## src/rtl/multi_reset_filter_if.sv

```systemverilog
// multi_reset_filter_if: request/clear inputs and conditioned reset outputs.
// master drives rst_req_i/clr_glitch_i; slave (the filter) drives the rest.
interface multi_reset_filter_if #(
  parameter int N_CH = 4
);
  logic [N_CH-1:0] rst_req_i;
  logic            clr_glitch_i;
  logic [N_CH-1:0] rst_o;
  logic            any_rst_o;
  logic [N_CH-1:0] glitch_o;

  modport master (
    output rst_req_i, clr_glitch_i,
    input  rst_o, any_rst_o, glitch_o
  );

  modport slave (
    input  rst_req_i, clr_glitch_i,
    output rst_o, any_rst_o, glitch_o
  );
endinterface

```

## src/rtl/multi_reset_filter.sv

```systemverilog
// multi_reset_filter: per-channel reset sync, glitch reject, stretch, debounce.
// Ports: clk, rst_i (sync, active-high), bus (slave: req/clr in, rst/any/glitch out).
module multi_reset_filter #(
  parameter int   N_CH         = 4,
  parameter int   SYNC_STAGES  = 2,
  parameter int   MIN_ASSERT   = 4,
  parameter int   MIN_DEASSERT = 4,
  parameter int   HOLD_CYC     = 8,
  parameter logic RST_POL      = 1'b0
) (
  input logic                 clk,
  input logic                 rst_i,
  multi_reset_filter_if.slave bus
);

  localparam int MAX_AB = (MIN_ASSERT > MIN_DEASSERT) ?
                          MIN_ASSERT : MIN_DEASSERT;
  localparam int MAX_C  = (MAX_AB > HOLD_CYC) ? MAX_AB : HOLD_CYC;
  localparam int CW     = $clog2(MAX_C + 1);

  localparam logic [CW-1:0] QA_LAST = CW'(MIN_ASSERT - 1);
  localparam logic [CW-1:0] DA_LAST = CW'(MIN_DEASSERT - 1);
  localparam logic [CW-1:0] HD_LAST = CW'(HOLD_CYC - 1);
  localparam logic [CW-1:0] C_ZERO  = '0;
  localparam logic [CW-1:0] C_ONE   = CW'(1);

  typedef enum logic [1:0] {
    IDLE,
    QUAL,
    HOLD,
    RELEASE
  } state_t;

  logic [SYNC_STAGES-1:0] sync [N_CH];
  state_t                 st    [N_CH];
  state_t                 st_n  [N_CH];
  logic [CW-1:0]          cnt   [N_CH];
  logic [CW-1:0]          cnt_n [N_CH];
  logic [N_CH-1:0]        act;
  logic [N_CH-1:0]        asrt_n;
  logic [N_CH-1:0]        gl_set;

  always_comb begin
    for (int c = 0; c < N_CH; c++) begin
      act[c] = (sync[c][SYNC_STAGES-1] == RST_POL);
    end
  end

  always_comb begin
    for (int c = 0; c < N_CH; c++) begin
      st_n[c]   = st[c];
      cnt_n[c]  = cnt[c];
      gl_set[c] = 1'b0;
      unique case (st[c])
        IDLE: begin
          if (act[c]) begin
            if (MIN_ASSERT == 1) begin
              st_n[c]  = HOLD;
              cnt_n[c] = C_ZERO;
            end else begin
              st_n[c]  = QUAL;
              cnt_n[c] = C_ONE;
            end
          end
        end
        QUAL: begin
          if (!act[c]) begin
            st_n[c]   = IDLE;
            cnt_n[c]  = C_ZERO;
            gl_set[c] = 1'b1;
          end else if (cnt[c] == QA_LAST) begin
            st_n[c]  = HOLD;
            cnt_n[c] = C_ZERO;
          end else begin
            cnt_n[c] = cnt[c] + C_ONE;
          end
        end
        HOLD: begin
          if (cnt[c] == HD_LAST) begin
            st_n[c]  = RELEASE;
            cnt_n[c] = C_ZERO;
          end else begin
            cnt_n[c] = cnt[c] + C_ONE;
          end
        end
        RELEASE: begin
          // any active sample restarts the release debounce
          if (act[c]) begin
            cnt_n[c] = C_ZERO;
          end else if (cnt[c] == DA_LAST) begin
            st_n[c]  = IDLE;
            cnt_n[c] = C_ZERO;
          end else begin
            cnt_n[c] = cnt[c] + C_ONE;
          end
        end
        default: begin
          st_n[c]  = HOLD;
          cnt_n[c] = C_ZERO;
        end
      endcase
      asrt_n[c] = (st_n[c] == HOLD) || (st_n[c] == RELEASE);
    end
  end

  always_ff @(posedge clk) begin
    if (rst_i) begin
      for (int c = 0; c < N_CH; c++) begin
        sync[c] <= {SYNC_STAGES{~RST_POL}};
        st[c]   <= HOLD;
        cnt[c]  <= C_ZERO;
      end
      bus.rst_o     <= {N_CH{RST_POL}};
      bus.any_rst_o <= 1'b1;
      bus.glitch_o  <= '0;
    end else begin
      for (int c = 0; c < N_CH; c++) begin
        sync[c] <= {sync[c][SYNC_STAGES-2:0], bus.rst_req_i[c]};
        st[c]   <= st_n[c];
        cnt[c]  <= cnt_n[c];
      end
      // outputs follow next state so rst_o and any_rst_o stay aligned
      bus.rst_o     <= RST_POL ? asrt_n : ~asrt_n;
      bus.any_rst_o <= |asrt_n;
      // a new glitch in the clearing cycle survives the clear
      bus.glitch_o  <= (bus.glitch_o & {N_CH{~bus.clr_glitch_i}})
                     | gl_set;
    end
  end

endmodule
```

## src/flat_wrapper.sv

```systemverilog
// flat-port wrapper written by rule: the top's interface ports become plain ports
module multi_reset_filter_flat 
#(
  parameter int   N_CH         = 4,
  parameter int   SYNC_STAGES  = 2,
  parameter int   MIN_ASSERT   = 4,
  parameter int   MIN_DEASSERT = 4,
  parameter int   HOLD_CYC     = 8,
  parameter logic RST_POL      = 1'b0
)
  (clk, rst_i, bus_rst_req_i, bus_clr_glitch_i, bus_rst_o, bus_any_rst_o, bus_glitch_o);
  multi_reset_filter_if #(.N_CH(N_CH)) bus_i ();
  input logic clk;
  input logic rst_i;
  input wire logic [$bits(bus_i.rst_req_i)-1:0] bus_rst_req_i;
  input wire logic [$bits(bus_i.clr_glitch_i)-1:0] bus_clr_glitch_i;
  output wire logic [$bits(bus_i.rst_o)-1:0] bus_rst_o;
  output wire logic [$bits(bus_i.any_rst_o)-1:0] bus_any_rst_o;
  output wire logic [$bits(bus_i.glitch_o)-1:0] bus_glitch_o;
  assign bus_i.rst_req_i = bus_rst_req_i;
  assign bus_i.clr_glitch_i = bus_clr_glitch_i;
  assign bus_rst_o = bus_i.rst_o;
  assign bus_any_rst_o = bus_i.any_rst_o;
  assign bus_glitch_o = bus_i.glitch_o;
  multi_reset_filter #(.N_CH(N_CH), .SYNC_STAGES(SYNC_STAGES), .MIN_ASSERT(MIN_ASSERT), .MIN_DEASSERT(MIN_DEASSERT), .HOLD_CYC(HOLD_CYC), .RST_POL(RST_POL)) u_core (.clk(clk), .rst_i(rst_i), .bus(bus_i));
endmodule
```

## config.mk

```make
export PLATFORM = ihp-sg13g2
export DESIGN_NAME = multi_reset_filter_flat
export DESIGN_NICKNAME = d
export VERILOG_FILES = /design/src/rtl/multi_reset_filter_if.sv /design/src/rtl/multi_reset_filter.sv /design/src/flat_wrapper.sv
export SDC_FILE = /design/constraint.sdc
export NUM_CORES = 1
export LEC_CHECK = 0
export BUFFER_PORTS_ARGS = -buffer_cell sg13g2_buf_1
export CAP_MARGIN = 20
export CORE_ASPECT_RATIO = 2
export CORE_MARGIN = 24
export CORE_UTILIZATION = 50
export DETAILED_ROUTE_END_ITERATION = 10
export GPL_ROUTABILITY_DRIVEN = 0
export MAX_ROUTING_LAYER = Metal4
export PLACE_DENSITY = 0.75
export SYNTH_ARGS = -nofsm -noshare
export SYNTH_HDL_FRONTEND = slang
export SYNTH_SLANG_ARGS = --single-unit
export TNS_END_PERCENT = 100
```

## constraint.sdc

```tcl
create_clock -name clk -period 2.05 [get_ports clk]
set_clock_uncertainty 0.05 [all_clocks]
set_input_delay 0.3075 -clock clk [delete_from_list [all_inputs] [get_ports clk]]
set_output_delay 0.3075 -clock clk [all_outputs]
set_load 0.01 [all_outputs]
```

## ihp-sg13g2_excerpts/config.mk

```make
# Some lines of ihp-sg13g2/config.mk
# A value set with ?= is a default, which the design's own settings replace.
export DONT_USE_CELLS += \
sg13g2_lgcp_1 \
sg13g2_sighold \
sg13g2_slgcp_1 \
sg13g2_dfrbp_2
export IO_PLACER_V ?= Metal2
export IO_PLACER_H ?= Metal3
export MIN_ROUTING_LAYER    ?= Metal2
export MAX_ROUTING_LAYER    ?= Metal5
```

## ihp-sg13g2_excerpts/tech.lef

```lef
# Some lines of ihp-sg13g2/lef/sg13g2_tech.lef
LAYER Metal2
  TYPE ROUTING ;
  DIRECTION VERTICAL ;
  PITCH 0.48 ;
  WIDTH 0.20 ;
END Metal2
LAYER Metal3
  TYPE ROUTING ;
  DIRECTION HORIZONTAL ;
  PITCH 0.42 ;
  WIDTH 0.20 ;
END Metal3
LAYER Metal4
  TYPE ROUTING ;
  DIRECTION VERTICAL ;
  PITCH 0.48 ;
  WIDTH 0.20 ;
END Metal4
LAYER Metal5
  TYPE ROUTING ;
  DIRECTION HORIZONTAL ;
  PITCH 0.42 ;
  WIDTH 0.20 ;
END Metal5
# Some lines of ihp-sg13g2/lef/sg13g2_stdcell.lef
SITE CoreSite
  CLASS CORE ;
  SIZE 0.48 BY 3.78 ;
END CoreSite
```

## ihp-sg13g2_excerpts/setRC.tcl

```tcl
# Some lines of ihp-sg13g2/setRC.tcl
# kohm/um and pF/um, for estimates until the routed wires are extracted.
set_layer_rc -layer Metal2 -resistance 2.53519E-03 -capacitance 1.69121E-04
set_layer_rc -layer Metal3 -resistance 1.54329E-03 -capacitance 1.82832E-04
set_layer_rc -layer Metal4 -resistance 6.31424E-04 -capacitance 1.66454E-04
set_layer_rc -layer Metal5 -resistance 6.84051E-04 -capacitance 8.57431E-05
set_wire_rc -signal -resistance 2.07259E-03 -capacitance 1.73072E-04
set_wire_rc -clock -resistance 2.48603E-03 -capacitance 1.44812E-04
```

## ihp-sg13g2_excerpts/cells.lib

```liberty
/* Excerpt of the cell library that the flow read, with its values unchanged. It holds, for a
   selection of cell families, the type with the most total area after synthesis (run 1). It also
   covers part of the worst setup path after synthesis (run 1). Some of that path's arcs have their
   delay table, in full. Everything else is left out. */
/* ihp-sg13g2/lib/sg13g2_stdcell_typ_1p20V_25C.lib */
library (sg13g2_stdcell_typ_1p20V_25C) {
  delay_model : table_lookup;
  capacitive_load_unit (1,pf);
  leakage_power_unit : "1pW";
  time_unit : "1ns";
  voltage_unit : "1V";
  input_threshold_pct_fall : 50;
  input_threshold_pct_rise : 50;
  nom_temperature : 25;
  nom_voltage : 1.2;
  output_threshold_pct_fall : 50;
  output_threshold_pct_rise : 50;
  slew_lower_threshold_pct_fall : 20;
  slew_lower_threshold_pct_rise : 20;
  slew_upper_threshold_pct_fall : 80;
  slew_upper_threshold_pct_rise : 80;
  operating_conditions (sg13g2_stdcell_typ_1p20V_25C) {
    process : 1;
    temperature : 25;
    voltage : 1.2;
  }
  lu_table_template (TIMING_DELAY_7x7ds1) {
    variable_1 : input_net_transition;
    variable_2 : total_output_net_capacitance;
  }
  cell (sg13g2_a21oi_1) {
    area : 9.072;
    cell_leakage_power : 114.477;
    pin (Y) {
      direction : "output";
      function : "!((A1*A2)+B1)";
    }
    pin (A1) {
      direction : "input";
      capacitance : 0.00301392;
    }
    pin (A2) {
      direction : "input";
      capacitance : 0.00304949;
    }
    pin (B1) {
      direction : "input";
      capacitance : 0.00287829;
    }
  }
  cell (sg13g2_buf_1) {
    area : 7.2576;
    pin (X) {
      direction : "output";
      function : "A";
      timing () {
        related_pin : "A";
        timing_sense : positive_unate;
        timing_type : combinational;
        cell_fall (TIMING_DELAY_7x7ds1) {
          index_1 ("0.0186, 0.0966, 0.174, 0.3294, 0.6408, 1.263, 2.5074");
          index_2 ("0.001, 0.0234, 0.039, 0.0648, 0.108, 0.18, 0.3");
          values ( \
            "0.0526983, 0.107891, 0.142774, 0.200168, 0.296146, 0.455843, 0.722237", \
            "0.0854813, 0.142136, 0.177085, 0.234525, 0.330515, 0.491617, 0.756459", \
            "0.105421, 0.163464, 0.198522, 0.256115, 0.352066, 0.511884, 0.778005", \
            "0.132725, 0.194589, 0.229552, 0.287209, 0.383192, 0.54323, 0.809102", \
            "0.16867, 0.237272, 0.27227, 0.32979, 0.425438, 0.585066, 0.851331", \
            "0.212305, 0.292907, 0.329177, 0.387075, 0.482603, 0.641712, 0.908017", \
            "0.262584, 0.362418, 0.402889, 0.463657, 0.559591, 0.719389, 0.985341" \
          );
        }
      }
    }
    pin (A) {
      direction : "input";
      capacitance : 0.00226339;
    }
  }
  cell (sg13g2_dfrbpq_1) {
    area : 48.9888;
    cell_leakage_power : 510.516;
    pin (Q) {
      direction : "output";
      function : "IQ";
    }
    pin (CLK) {
      direction : "input";
      capacitance : 0.00276968;
    }
    pin (D) {
      direction : "input";
      capacitance : 0.00141962;
    }
    pin (RESET_B) {
      direction : "input";
      capacitance : 0.00508666;
    }
    ff (IQ,IQN) {
      clear : "RESET_B'";
      clocked_on : "CLK";
      next_state : "D";
    }
  }
  cell (sg13g2_nor2b_1) {
    area : 9.072;
    pin (Y) {
      direction : "output";
      function : "!(A+!B_N)";
      timing () {
        related_pin : "A";
        timing_sense : negative_unate;
        timing_type : combinational;
        cell_rise (TIMING_DELAY_7x7ds1) {
          index_1 ("0.0186, 0.0966, 0.174, 0.3294, 0.6408, 1.263, 2.5074");
          index_2 ("0.001, 0.0234, 0.039, 0.0648, 0.108, 0.18, 0.3");
          values ( \
            "0.035322, 0.168088, 0.258256, 0.406608, 0.655046, 1.06863, 1.75833", \
            "0.0582541, 0.20336, 0.293643, 0.442558, 0.691437, 1.1055, 1.79641", \
            "0.0706163, 0.236802, 0.328509, 0.477004, 0.725775, 1.13966, 1.83025", \
            "0.0874777, 0.29499, 0.396034, 0.549591, 0.798989, 1.21307, 1.90281", \
            "0.110197, 0.382883, 0.507566, 0.682776, 0.945476, 1.363, 2.05223", \
            "0.139934, 0.503086, 0.664438, 0.88547, 1.19399, 1.64713, 2.34657", \
            "0.178388, 0.659803, 0.878622, 1.17002, 1.56731, 2.11396, 2.89765" \
          );
        }
      }
      timing () {
        related_pin : "B_N";
        timing_sense : positive_unate;
        timing_type : combinational;
        cell_rise (TIMING_DELAY_7x7ds1) {
          index_1 ("0.0186, 0.0966, 0.174, 0.3294, 0.6408, 1.263, 2.5074");
          index_2 ("0.001, 0.0234, 0.039, 0.0648, 0.108, 0.18, 0.3");
          values ( \
            "0.0718906, 0.203199, 0.292994, 0.441362, 0.689935, 1.10338, 1.79305", \
            "0.105429, 0.236985, 0.327056, 0.475574, 0.724119, 1.13847, 1.82787", \
            "0.126989, 0.258726, 0.348764, 0.49739, 0.746092, 1.15988, 1.85035", \
            "0.15766, 0.290193, 0.380441, 0.529099, 0.777586, 1.19165, 1.88131", \
            "0.199678, 0.335331, 0.425212, 0.574097, 0.822785, 1.23694, 1.92687", \
            "0.257633, 0.399417, 0.489182, 0.638048, 0.887326, 1.3009, 1.99071", \
            "0.33249, 0.488753, 0.578974, 0.728364, 0.977157, 1.39116, 2.08124" \
          );
        }
      }
    }
    pin (A) {
      direction : "input";
      capacitance : 0.00292348;
    }
    pin (B_N) {
      direction : "input";
      capacitance : 0.00226593;
    }
  }
  cell (sg13g2_nor3_1) {
    area : 9.072;
    cell_leakage_power : 95.0841;
    pin (Y) {
      direction : "output";
      function : "!(A+B+C)";
    }
    pin (A) {
      direction : "input";
      capacitance : 0.00301098;
    }
    pin (B) {
      direction : "input";
      capacitance : 0.00302226;
    }
    pin (C) {
      direction : "input";
      capacitance : 0.00289876;
    }
  }
  cell (sg13g2_o21ai_1) {
    area : 9.072;
    cell_leakage_power : 126.64;
    pin (Y) {
      direction : "output";
      function : "!((A1+A2)*B1)";
    }
    pin (A1) {
      direction : "input";
      capacitance : 0.00337155;
    }
    pin (A2) {
      direction : "input";
      capacitance : 0.0033406;
    }
    pin (B1) {
      direction : "input";
      capacitance : 0.00320963;
    }
  }
  cell (sg13g2_or2_1) {
    area : 9.072;
    cell_leakage_power : 114.895;
    pin (X) {
      direction : "output";
      function : "(A+B)";
    }
    pin (A) {
      direction : "input";
      capacitance : 0.00246875;
    }
    pin (B) {
      direction : "input";
      capacitance : 0.00229712;
    }
  }
}
```

# Word-level counts from Yosys, hierarchy flattened
# Memories as Yosys holds them, arrays and structs flattened.
# Cells that the tools add are included.
dict set report op_classes {
  n_eq_ne 28
  bitwise_logic 16
  reduce_logical 9
  add_sub_neg 4
  muxes 75
}
# operator count
set op_table {}
lappend op_table {{$mux 4} 24}
lappend op_table {{$mux 2} 32}
lappend op_table {{$pmux 4 s4} 4}
lappend op_table {{$eq 2x2->1 const B} 16}
lappend op_table {{$pmux 2 s4} 4}
lappend op_table {{$add 4x1->4 const B} 4}
lappend op_table {{$eq 4x2->1 const B} 4}
lappend op_table {{$eq 4x3->1 const B} 4}
lappend op_table {{$or 1x1->1} 12}
lappend op_table {{$mux 1} 11}
lappend op_table {{$eq 2x1->1 const B} 4}
lappend op_table {{$logic_not 2->1} 4}
lappend op_table {{$and 4x4->4} 1}
lappend op_table {{$logic_or 1x1->1} 4}
lappend op_table {{$not 4->4} 1}
lappend op_table {{$or 4x4->4} 1}
lappend op_table {{$reduce_or 4->1} 1}
lappend op_table {{$not 1->1} 1}
dict set report word_totals {
  ramBits 32
  mem_count 3
  register_bits 9
  out_inout_bits 9
  elab_cells 138
}
# name depth width rd rd_ports_with_merged_regs write_ports line
set memory_table {}
lappend memory_table {u_core.cnt 4 4 4 0 4 multi_reset_filter.sv:37} ;# logic [CW-1:0] cnt [N_CH];
lappend memory_table {u_core.st 4 2 4 0 4 multi_reset_filter.sv:35} ;# state_t st [N_CH];
lappend memory_table {u_core.sync 4 2 4 0 4 multi_reset_filter.sv:34} ;# logic [SYNC_STAGES-1:0] sync [N_CH];

# Depth between registers and ports, before layout
# Gate-level depths: netlist (run 1).
dict set report depth {
  depth_word 7
  depth_mapped 5
}

# Worst setup path before layout (run 1)
# Ideal clock, no wire load.
dict set report synth_timing {
  kind {input to register}
  start {input port rst_i}
  end {memory u_core.cnt[1][2] (netlist bit)}
  arrival_ns 0.729
  stages 4
  path_slack_ns 1.150
  required_time_ns 1.879
  path_buffers 2
  cell_sequence {buf_1 > buf_1 > nor2b_1 > nor2b_1}
}
# item line
set synth_lines {}
lappend synth_lines {{start: declaration} flat_wrapper.sv:14} ;# input logic rst_i;
lappend synth_lines {{end: declaration} multi_reset_filter.sv:37}

# Use of the excerpt's cells after synthesis (run 1)
# cell count total_area_um2
set synth_cell_usage {}
lappend synth_cell_usage {dfrbpq_1 41 2008.5}
lappend synth_cell_usage {o21ai_1 23 208.7}
lappend synth_cell_usage {a21oi_1 20 181.4}
lappend synth_cell_usage {nor3_1 14 127.0}
lappend synth_cell_usage {nor2b_1 11 99.8}
lappend synth_cell_usage {or2_1 11 99.8}
lappend synth_cell_usage {buf_1 5 36.3}
lappend synth_cell_usage {{types not in the excerpt (27)} 113 1181.1}
lappend synth_cell_usage {{all cells} 238 3942.7}

# Slew, load and delay along the worst setup path after synthesis (run 1)
# Ideal clock, no wire load.
dict set report synth_launch {
  kind {input to register}
  port_arrival_ns 0.3075
}
# cell pins edge_in_out in_slew_ns load_pF arc_delay_ns
set synth_arcs {}
lappend synth_arcs {buf_1 A->X fall->fall 0.0000 0.0248 0.1028}
lappend synth_arcs {buf_1 A->X fall->fall 0.0838 0.0258 0.1418}
lappend synth_arcs {nor2b_1 A->Y fall->rise 0.0873 0.0048 0.0802}
lappend synth_arcs {nor2b_1 B_N->Y rise->rise 0.0709 0.0014 0.0968}
dict set report synth_capture {
  arrival_ns 0.7291
  required_time_ns 1.8792
  path_slack_ns 1.1500
}

==> impl_metrics.tcl, run 1 <==
set metrics [dict create \
    power_w 0.001519 \
    tightest_slew_ns 0.2003 \
    drc 0 \
    die_w_um 110.8 \
    internal-power_w 0.001278 \
    layout-drive-gt1-share_pct 4.823 \
    core_um2 7548 \
    io_buffers 15 \
    nets 313 \
    grt_pass1_wl_um 9878 \
    crit_arrival_ns 1.08 \
    p_sw_w 0.0002404 \
    power_density_nw_per_um2 341.7 \
    cts_setup_buffers 0 \
    slew_headroom_pct 92.01 \
    whs_ns 0.1905 \
    critPathMaxFanout 8 \
    seq_area_frac_synth_pct 50.94 \
    rsz0062_at_grt "no" \
    numClockSinks 41 \
    cts-resized-gates 0 \
    ys.flop_type "dfrbpq_1" \
    dr_wl_metal3_um 2127 \
    yosys-top-cells-area "dfrbpq_1 51%, o21ai_1 5.3%, a21oi_1 4.6%" \
    switching_share_pct 15.83 \
    cts_made_buffers 9 \
    critPathKind "reg -> reg" \
    drt-initial-drc-count 120 \
    track_usage_pct 6.550 \
    regArea_um2 2009 \
    fin_crit_sh_pct 51.05 \
    start_util_pct 52.24 \
    grt.overflow.total 0 \
    antenna_left 0 \
    cp.required_ns 2.09 \
    die_h_um 173.6 \
    cts_buffer_depth 2 \
    io_pins 16 \
    syn_inst 238 \
    dieArea_um2 19230 \
    cp-end-kind "register" \
    yosysWarnings 1 \
    avgSynthCellArea_um2 16.57 \
    dp_hpwl_um 4710 \
    ys_types 34 \
    antenna_found_initial 0 \
    grt_pass1_vias 1641 \
    cts_tree "done" \
    wirelength_um 6073 \
    cts-root-buf "buf_4" \
    setup_violations 0 \
    num_tap_cells 0 \
    peakVddDrop_mv 1.882 \
    htree_num_levels 3 \
    antenna_cells 0 \
    cts_hold_buf 0 \
    core.rowCount 32 \
    ys_ff_latch 41 \
    min_period_ns 1.047 \
    hp-class "in -> reg" \
    fin_cells 311 \
    status "completed" \
    dr_total_vias 1744 \
    comb_power_share_pct 4.1 \
    vias_per_cell 5.608 \
    drv_cap 0 \
    syn-cell-area_um2 3943 \
    hold_viol 0 \
    power.share.clock_pct 23.4 \
    dp.cells 295 \
    multiInputGateArea_um2 1704 \
    total_leakage_power_nw 206.3 \
    clock_latency_ns 0.23 \
    wl_per_cell_um 19.53 \
    yosysTopAreaCell "dfrbpq_1" \
    power_frac_seq_pct 72.5 \
    first_pass_iters 4 \
    fin_tns_setup_ns 0 \
    synth_commonest_cells "41 x dfrbpq_1, 23 x o21ai_1, 20 x a21oi_1" \
    grt_max_degree 9 \
    synthToLayoutAreaGrowth_pct 12.75 \
    max_freq_ghz 0.9555 \
    wl_metal2_um 3620 \
    yosys.area.top_type_share_pct 50.94 \
    worstSetupStartpointType "register" \
    drv_fanout 0 \
    clk_pin_slew_worst_paths_ns 0.04 \
    final_max_slew_viol_count 0 \
    dr_wl_metal4_um 325 \
    fillers 437 \
    highest_layer "Metal4" \
    synth.most_common_cell "dfrbpq_1" \
]
layout make-up:
class	count	area share, %
inverter	13	1.592
multi-input combinational	173	38.33
tie	41	6.694
clock buffer	9	2.939
timing repair buffer	27	4.408
sequential	41	45.18
clock inverter	7	0.8571
power groups by stage:
stage	clock (W)	combinational [W]	sequential, W
6_report	0.000356	0.0000625	0.00110
5_1_grt	0.000403	0.0000727	0.00110
4_1_cts	0.000368	0.0000613	0.00110
3_5_place_dp	0	0.0000611	0.00111
3_3_place_gp	0	0.0000600	0.00111
2_1_floorplan	0	0.0000525	0.00111
flip-flops by register name, indices dropped and copies added, names as in the netlist:
name and flops:
u_core.cnt 16, u_core.st 8, u_core.sync 8, u_core.bus.glitch_o 4, u_core.bus.rst_o 4, u_core.bus.any_rst_o 1
cells by family after synthesis:
kind of cell / after synthesis / share of synthesized area (%)
other cells: 1 / 0.1841
compound gates: 47 / 11.23
simple gates: 114 / 27.06
mux: 5 / 2.347
xor+xnor: 7 / 2.577
buf+inv: 23 / 5.660
flops: 41 / 50.94
worst max-delay path, cell delays in order, from the launching register on:
cell      delay [ns]
dfrbpq_1        0.20
buf_1           0.17
or2_1           0.16
nor2_2          0.06
or3_1           0.13
a221oi_1        0.14
metal layers:
| layer | track usage [%] | up-vias |
|---|---|---|
| Metal5 | - | - |
| Metal4 | 0.09725 | 0 |
| Metal1 | - | 953 |
| Metal2 | 14.25 | 721 |
| Metal3 | 5.592 | 70 |
layout by cell type, fill, tap and decap left out, types with 10 or more instances in the layout:
cell type  instances
nor2_1            15
buf_1             27
tiehi             41
nand2b_1          10
dfrbpq_1          41
o21ai_1           23
nor2b_1           11
nand2_1           13
nor3_1            14
a21oi_1           20
or2_1             11
inv_1             20
metrics by stage:
step           instance area, um2  setup WS, ns  util [%]
3_3_place_gp                 4277        0.8510     56.66
6_report                     4445         1.003     58.89
2_1_floorplan                4233         1.150         -
5_1_grt                      4445        0.9246     58.89
4_1_cts                      4445         1.013     58.89
3_5_place_dp                 4277        0.8291     56.66
final timing paths:
kind                                   startpoint                 to  slack, ns  cells after the start
worst max-delay path              u_core.st[3][1]   u_core.cnt[3][2]       1.00                      5
worst min-delay path             bus_rst_req_i[3]  u_core.sync[3][0]       0.19                      2
worst max register to register    u_core.st[3][1]   u_core.cnt[3][2]       1.00                      5
worst min register to register  u_core.sync[3][0]  u_core.sync[3][1]       0.24                      1
Note: power is estimated with default switching activity, not from simulation.
==> run 2: changes to the inputs <==
--- a/config.mk
+++ b/config.mk
@@ -5,15 +5,15 @@
 export SDC_FILE = /design/constraint.sdc
 export NUM_CORES = 1
 export LEC_CHECK = 0
+export ABC_AREA = 1
 export BUFFER_PORTS_ARGS = -buffer_cell sg13g2_buf_1
 export CAP_MARGIN = 20
-export CORE_ASPECT_RATIO = 2
 export CORE_MARGIN = 24
 export CORE_UTILIZATION = 50
 export DETAILED_ROUTE_END_ITERATION = 10
 export GPL_ROUTABILITY_DRIVEN = 0
 export MAX_ROUTING_LAYER = Metal4
-export PLACE_DENSITY = 0.75
+export PLACE_DENSITY = 0.78
 export SYNTH_ARGS = -nofsm -noshare
 export SYNTH_HDL_FRONTEND = slang
 export SYNTH_SLANG_ARGS = --single-unit
==> constraint.sdc (replaced) <==
create_clock -name clk -period 0.88 [get_ports clk]
set_clock_uncertainty 0.05 [all_clocks]
set_input_delay 0.132 -clock clk [delete_from_list [all_inputs] [get_ports clk]]
set_output_delay 0.132 -clock clk [all_outputs]
set_load 0.01 [all_outputs]
==> impl_metrics.tcl, run 2 <==
set metrics [dict create \
    io_pins 16 \
    dr_wl_metal4_um 312 \
    wl_metal2_um 3597 \
    antenna_left 0 \
    dieArea_um2 17770 \
    critPathMaxFanout 6 \
    multiInputGateArea_um2 1495 \
    setup_violations 1 \
    io_buffers 15 \
    avgSynthCellArea_um2 15.29 \
    reg.largest.list "u_core.cnt x16, u_core.st x8, u_core.sync x8" \
    cts_made_buffers 9 \
    die_h_um 133.3 \
    total_leakage_power_nw 150.8 \
    num_tap_cells 0 \
    htree_num_levels 3 \
    track_usage_pct 6.696 \
    dp.cells 313 \
    cts_buffer_depth 2 \
    first_pass_iters 4 \
    synthToLayoutAreaGrowth_pct 26.92 \
    worstSetupStartpointType "register" \
    syn_inst 238 \
    ys_ff_latch 41 \
    final_cell_mix "42 x buf_1, 41 x tiehi, 34 x nand2_1" \
    max_freq_ghz 1.109 \
    design_area_um2 4619 \
    ys.flop_type "dfrbpq_1" \
    yosysTopAreaCell "dfrbpq_1" \
    drv_fanout 0 \
    core_um2 6744 \
    min_period_ns 0.9013 \
    grt.overflow.total 0 \
    post_dp_cell_area_um2 4206 \
    numClockSinks 41 \
    antenna_cells 0 \
    ys_types 22 \
    layout-drive-gt1-share_pct 19.01 \
    die_w_um 133.3 \
    seq_area_frac_synth_pct 55.19 \
    yosys-top-cells-area "dfrbpq_1 55%, nand2_1 8.0%, nand3_1 6.7%" \
    fin_crit_sh_pct 102.4 \
    synth.most_common_cell "dfrbpq_1" \
    rr_worst_depth 6 \
    dp_hpwl_um 4563 \
    final_max_slew_viol_count 0 \
    grt_max_degree 9 \
    fin_cells 342 \
    nets 344 \
    hp-class "in -> reg" \
    hold_viol 0 \
    top_register "u_core.cnt" \
    regArea_um2 2036 \
    cp-end-kind "register" \
    fillers 359 \
    slew_headroom_pct 93.37 \
    grt_pass1_wl_um 9799 \
    power_density_nw_per_um2 772.6 \
    peakVddDrop_mv 5.260 \
    yosys.area.top_type_share_pct 55.19 \
    highest_layer "Metal4" \
    synth_commonest_cells "41 x dfrbpq_1, 40 x nand2_1, 28 x inv_1" \
    cts_tree "done" \
    dr_total_vias 1822 \
    antenna_found_initial 0 \
    crit_start "u_core.st[2][0]" \
    post-place-ws_ns -0.002409 \
    crit_arrival_ns 0.96 \
    violations "negative setup slack" \
    critPathKind "reg -> reg" \
    dr_wl_metal3_um 2464 \
    vias_per_cell 5.327 \
    rsz0062_at_grt "yes" \
    wl_per_cell_um 18.64 \
    hold_depth 2 \
    drc 0 \
    drt-initial-drc-count 176 \
    drv_cap 0 \
    tightest_slew_ns 0.1663 \
    core.rowCount 21 \
    wirelength_um 6375 \
    clk_pin_slew_worst_paths_ns 0.04 \
    r2r-start "u_core.st[2][0]" \
    status "finished with violations" \
    worstHoldStart "bus_rst_req_i[3]" \
    final_common_cell "buf_1" \
    grt_pass1_vias 1695 \
    yosysWarnings 1 \
    setup_slack_ns -0.02132 \
    syn-cell-area_um2 3640 \
    clock_latency_ns 0.23 \
    largest_reg_flops 16 \
    cts-root-buf "buf_4" \
    start_util_pct 53.97 \
    cp.required_ns 0.94 \
]
run 2: worst paths after layout:
kind / to / slack, ns
max: u_core.bus.any_rst_o / -0.02
min reg2reg: u_core.sync[1][1] / 0.23
min: u_core.sync[3][0] / 0.01
max reg2reg: u_core.bus.any_rst_o / -0.02
run 2: report_power, final:
group          switching (W)  internal (W)  total (W)
clock               0.000445      0.000400   0.000845
sequential         0.0000247       0.00252    0.00254
combinational       0.000104     0.0000756   0.000179
run 2: metal layers:
metal	GRT usage, %	vias to the layer above
Metal1	-	972
Metal5	-	-
Metal4	0	0
Metal3	7.160	68
Metal2	12.79	782
run 2: timing repair:
| item | 4_1_cts | 5_1_grt |
|---|---|---|
| setup buffers | 1 | 12 |
| resized for setup | 4 | 39 |
| pin swaps | 0 | 13 |
| endpoints found under the setup margin | 5 | 24 |
| hold buffers | 0 | 0 |
run 2: cells by family after synthesis:
family,after synthesis,share of synthesized area [%]
simple gates,124,28.76
flops,41,55.19
other cells,1,0.1994
compound gates,39,10.22
buf+inv,33,5.633
run 2: critical path, stage by stage, from the launching register on:
cell and delay, ns:
dfrbpq_2 0.22, nor2b_2 0.15, nand3_1 0.12, nand2_1 0.09
nand2_2 0.06, nor2b_2 0.06, nand2_2 0.04
run 2: area by class of cell:
type	count	area share, %
clock inverter	7	0.8248
inverter	29	3.653
tie	41	6.441
timing repair buffer	52	9.819
clock buffer	9	2.828
sequential	41	44.07
multi-input combinational	163	32.36
run 2: stage by stage:
step           hold WS (ns)   TNS (ns)  utilization [%]  power (W)
2_1_floorplan        0.1347          0                -   0.002653
3_3_place_gp         0.2077          0            62.36   0.002710
6_report           0.009898   -0.02132            68.50   0.003569
3_5_place_dp         0.2111  -0.002409            62.36   0.002716
5_1_grt            0.001046    -0.2636            68.50   0.003683
4_1_cts            0.005283          0            65.13   0.003550
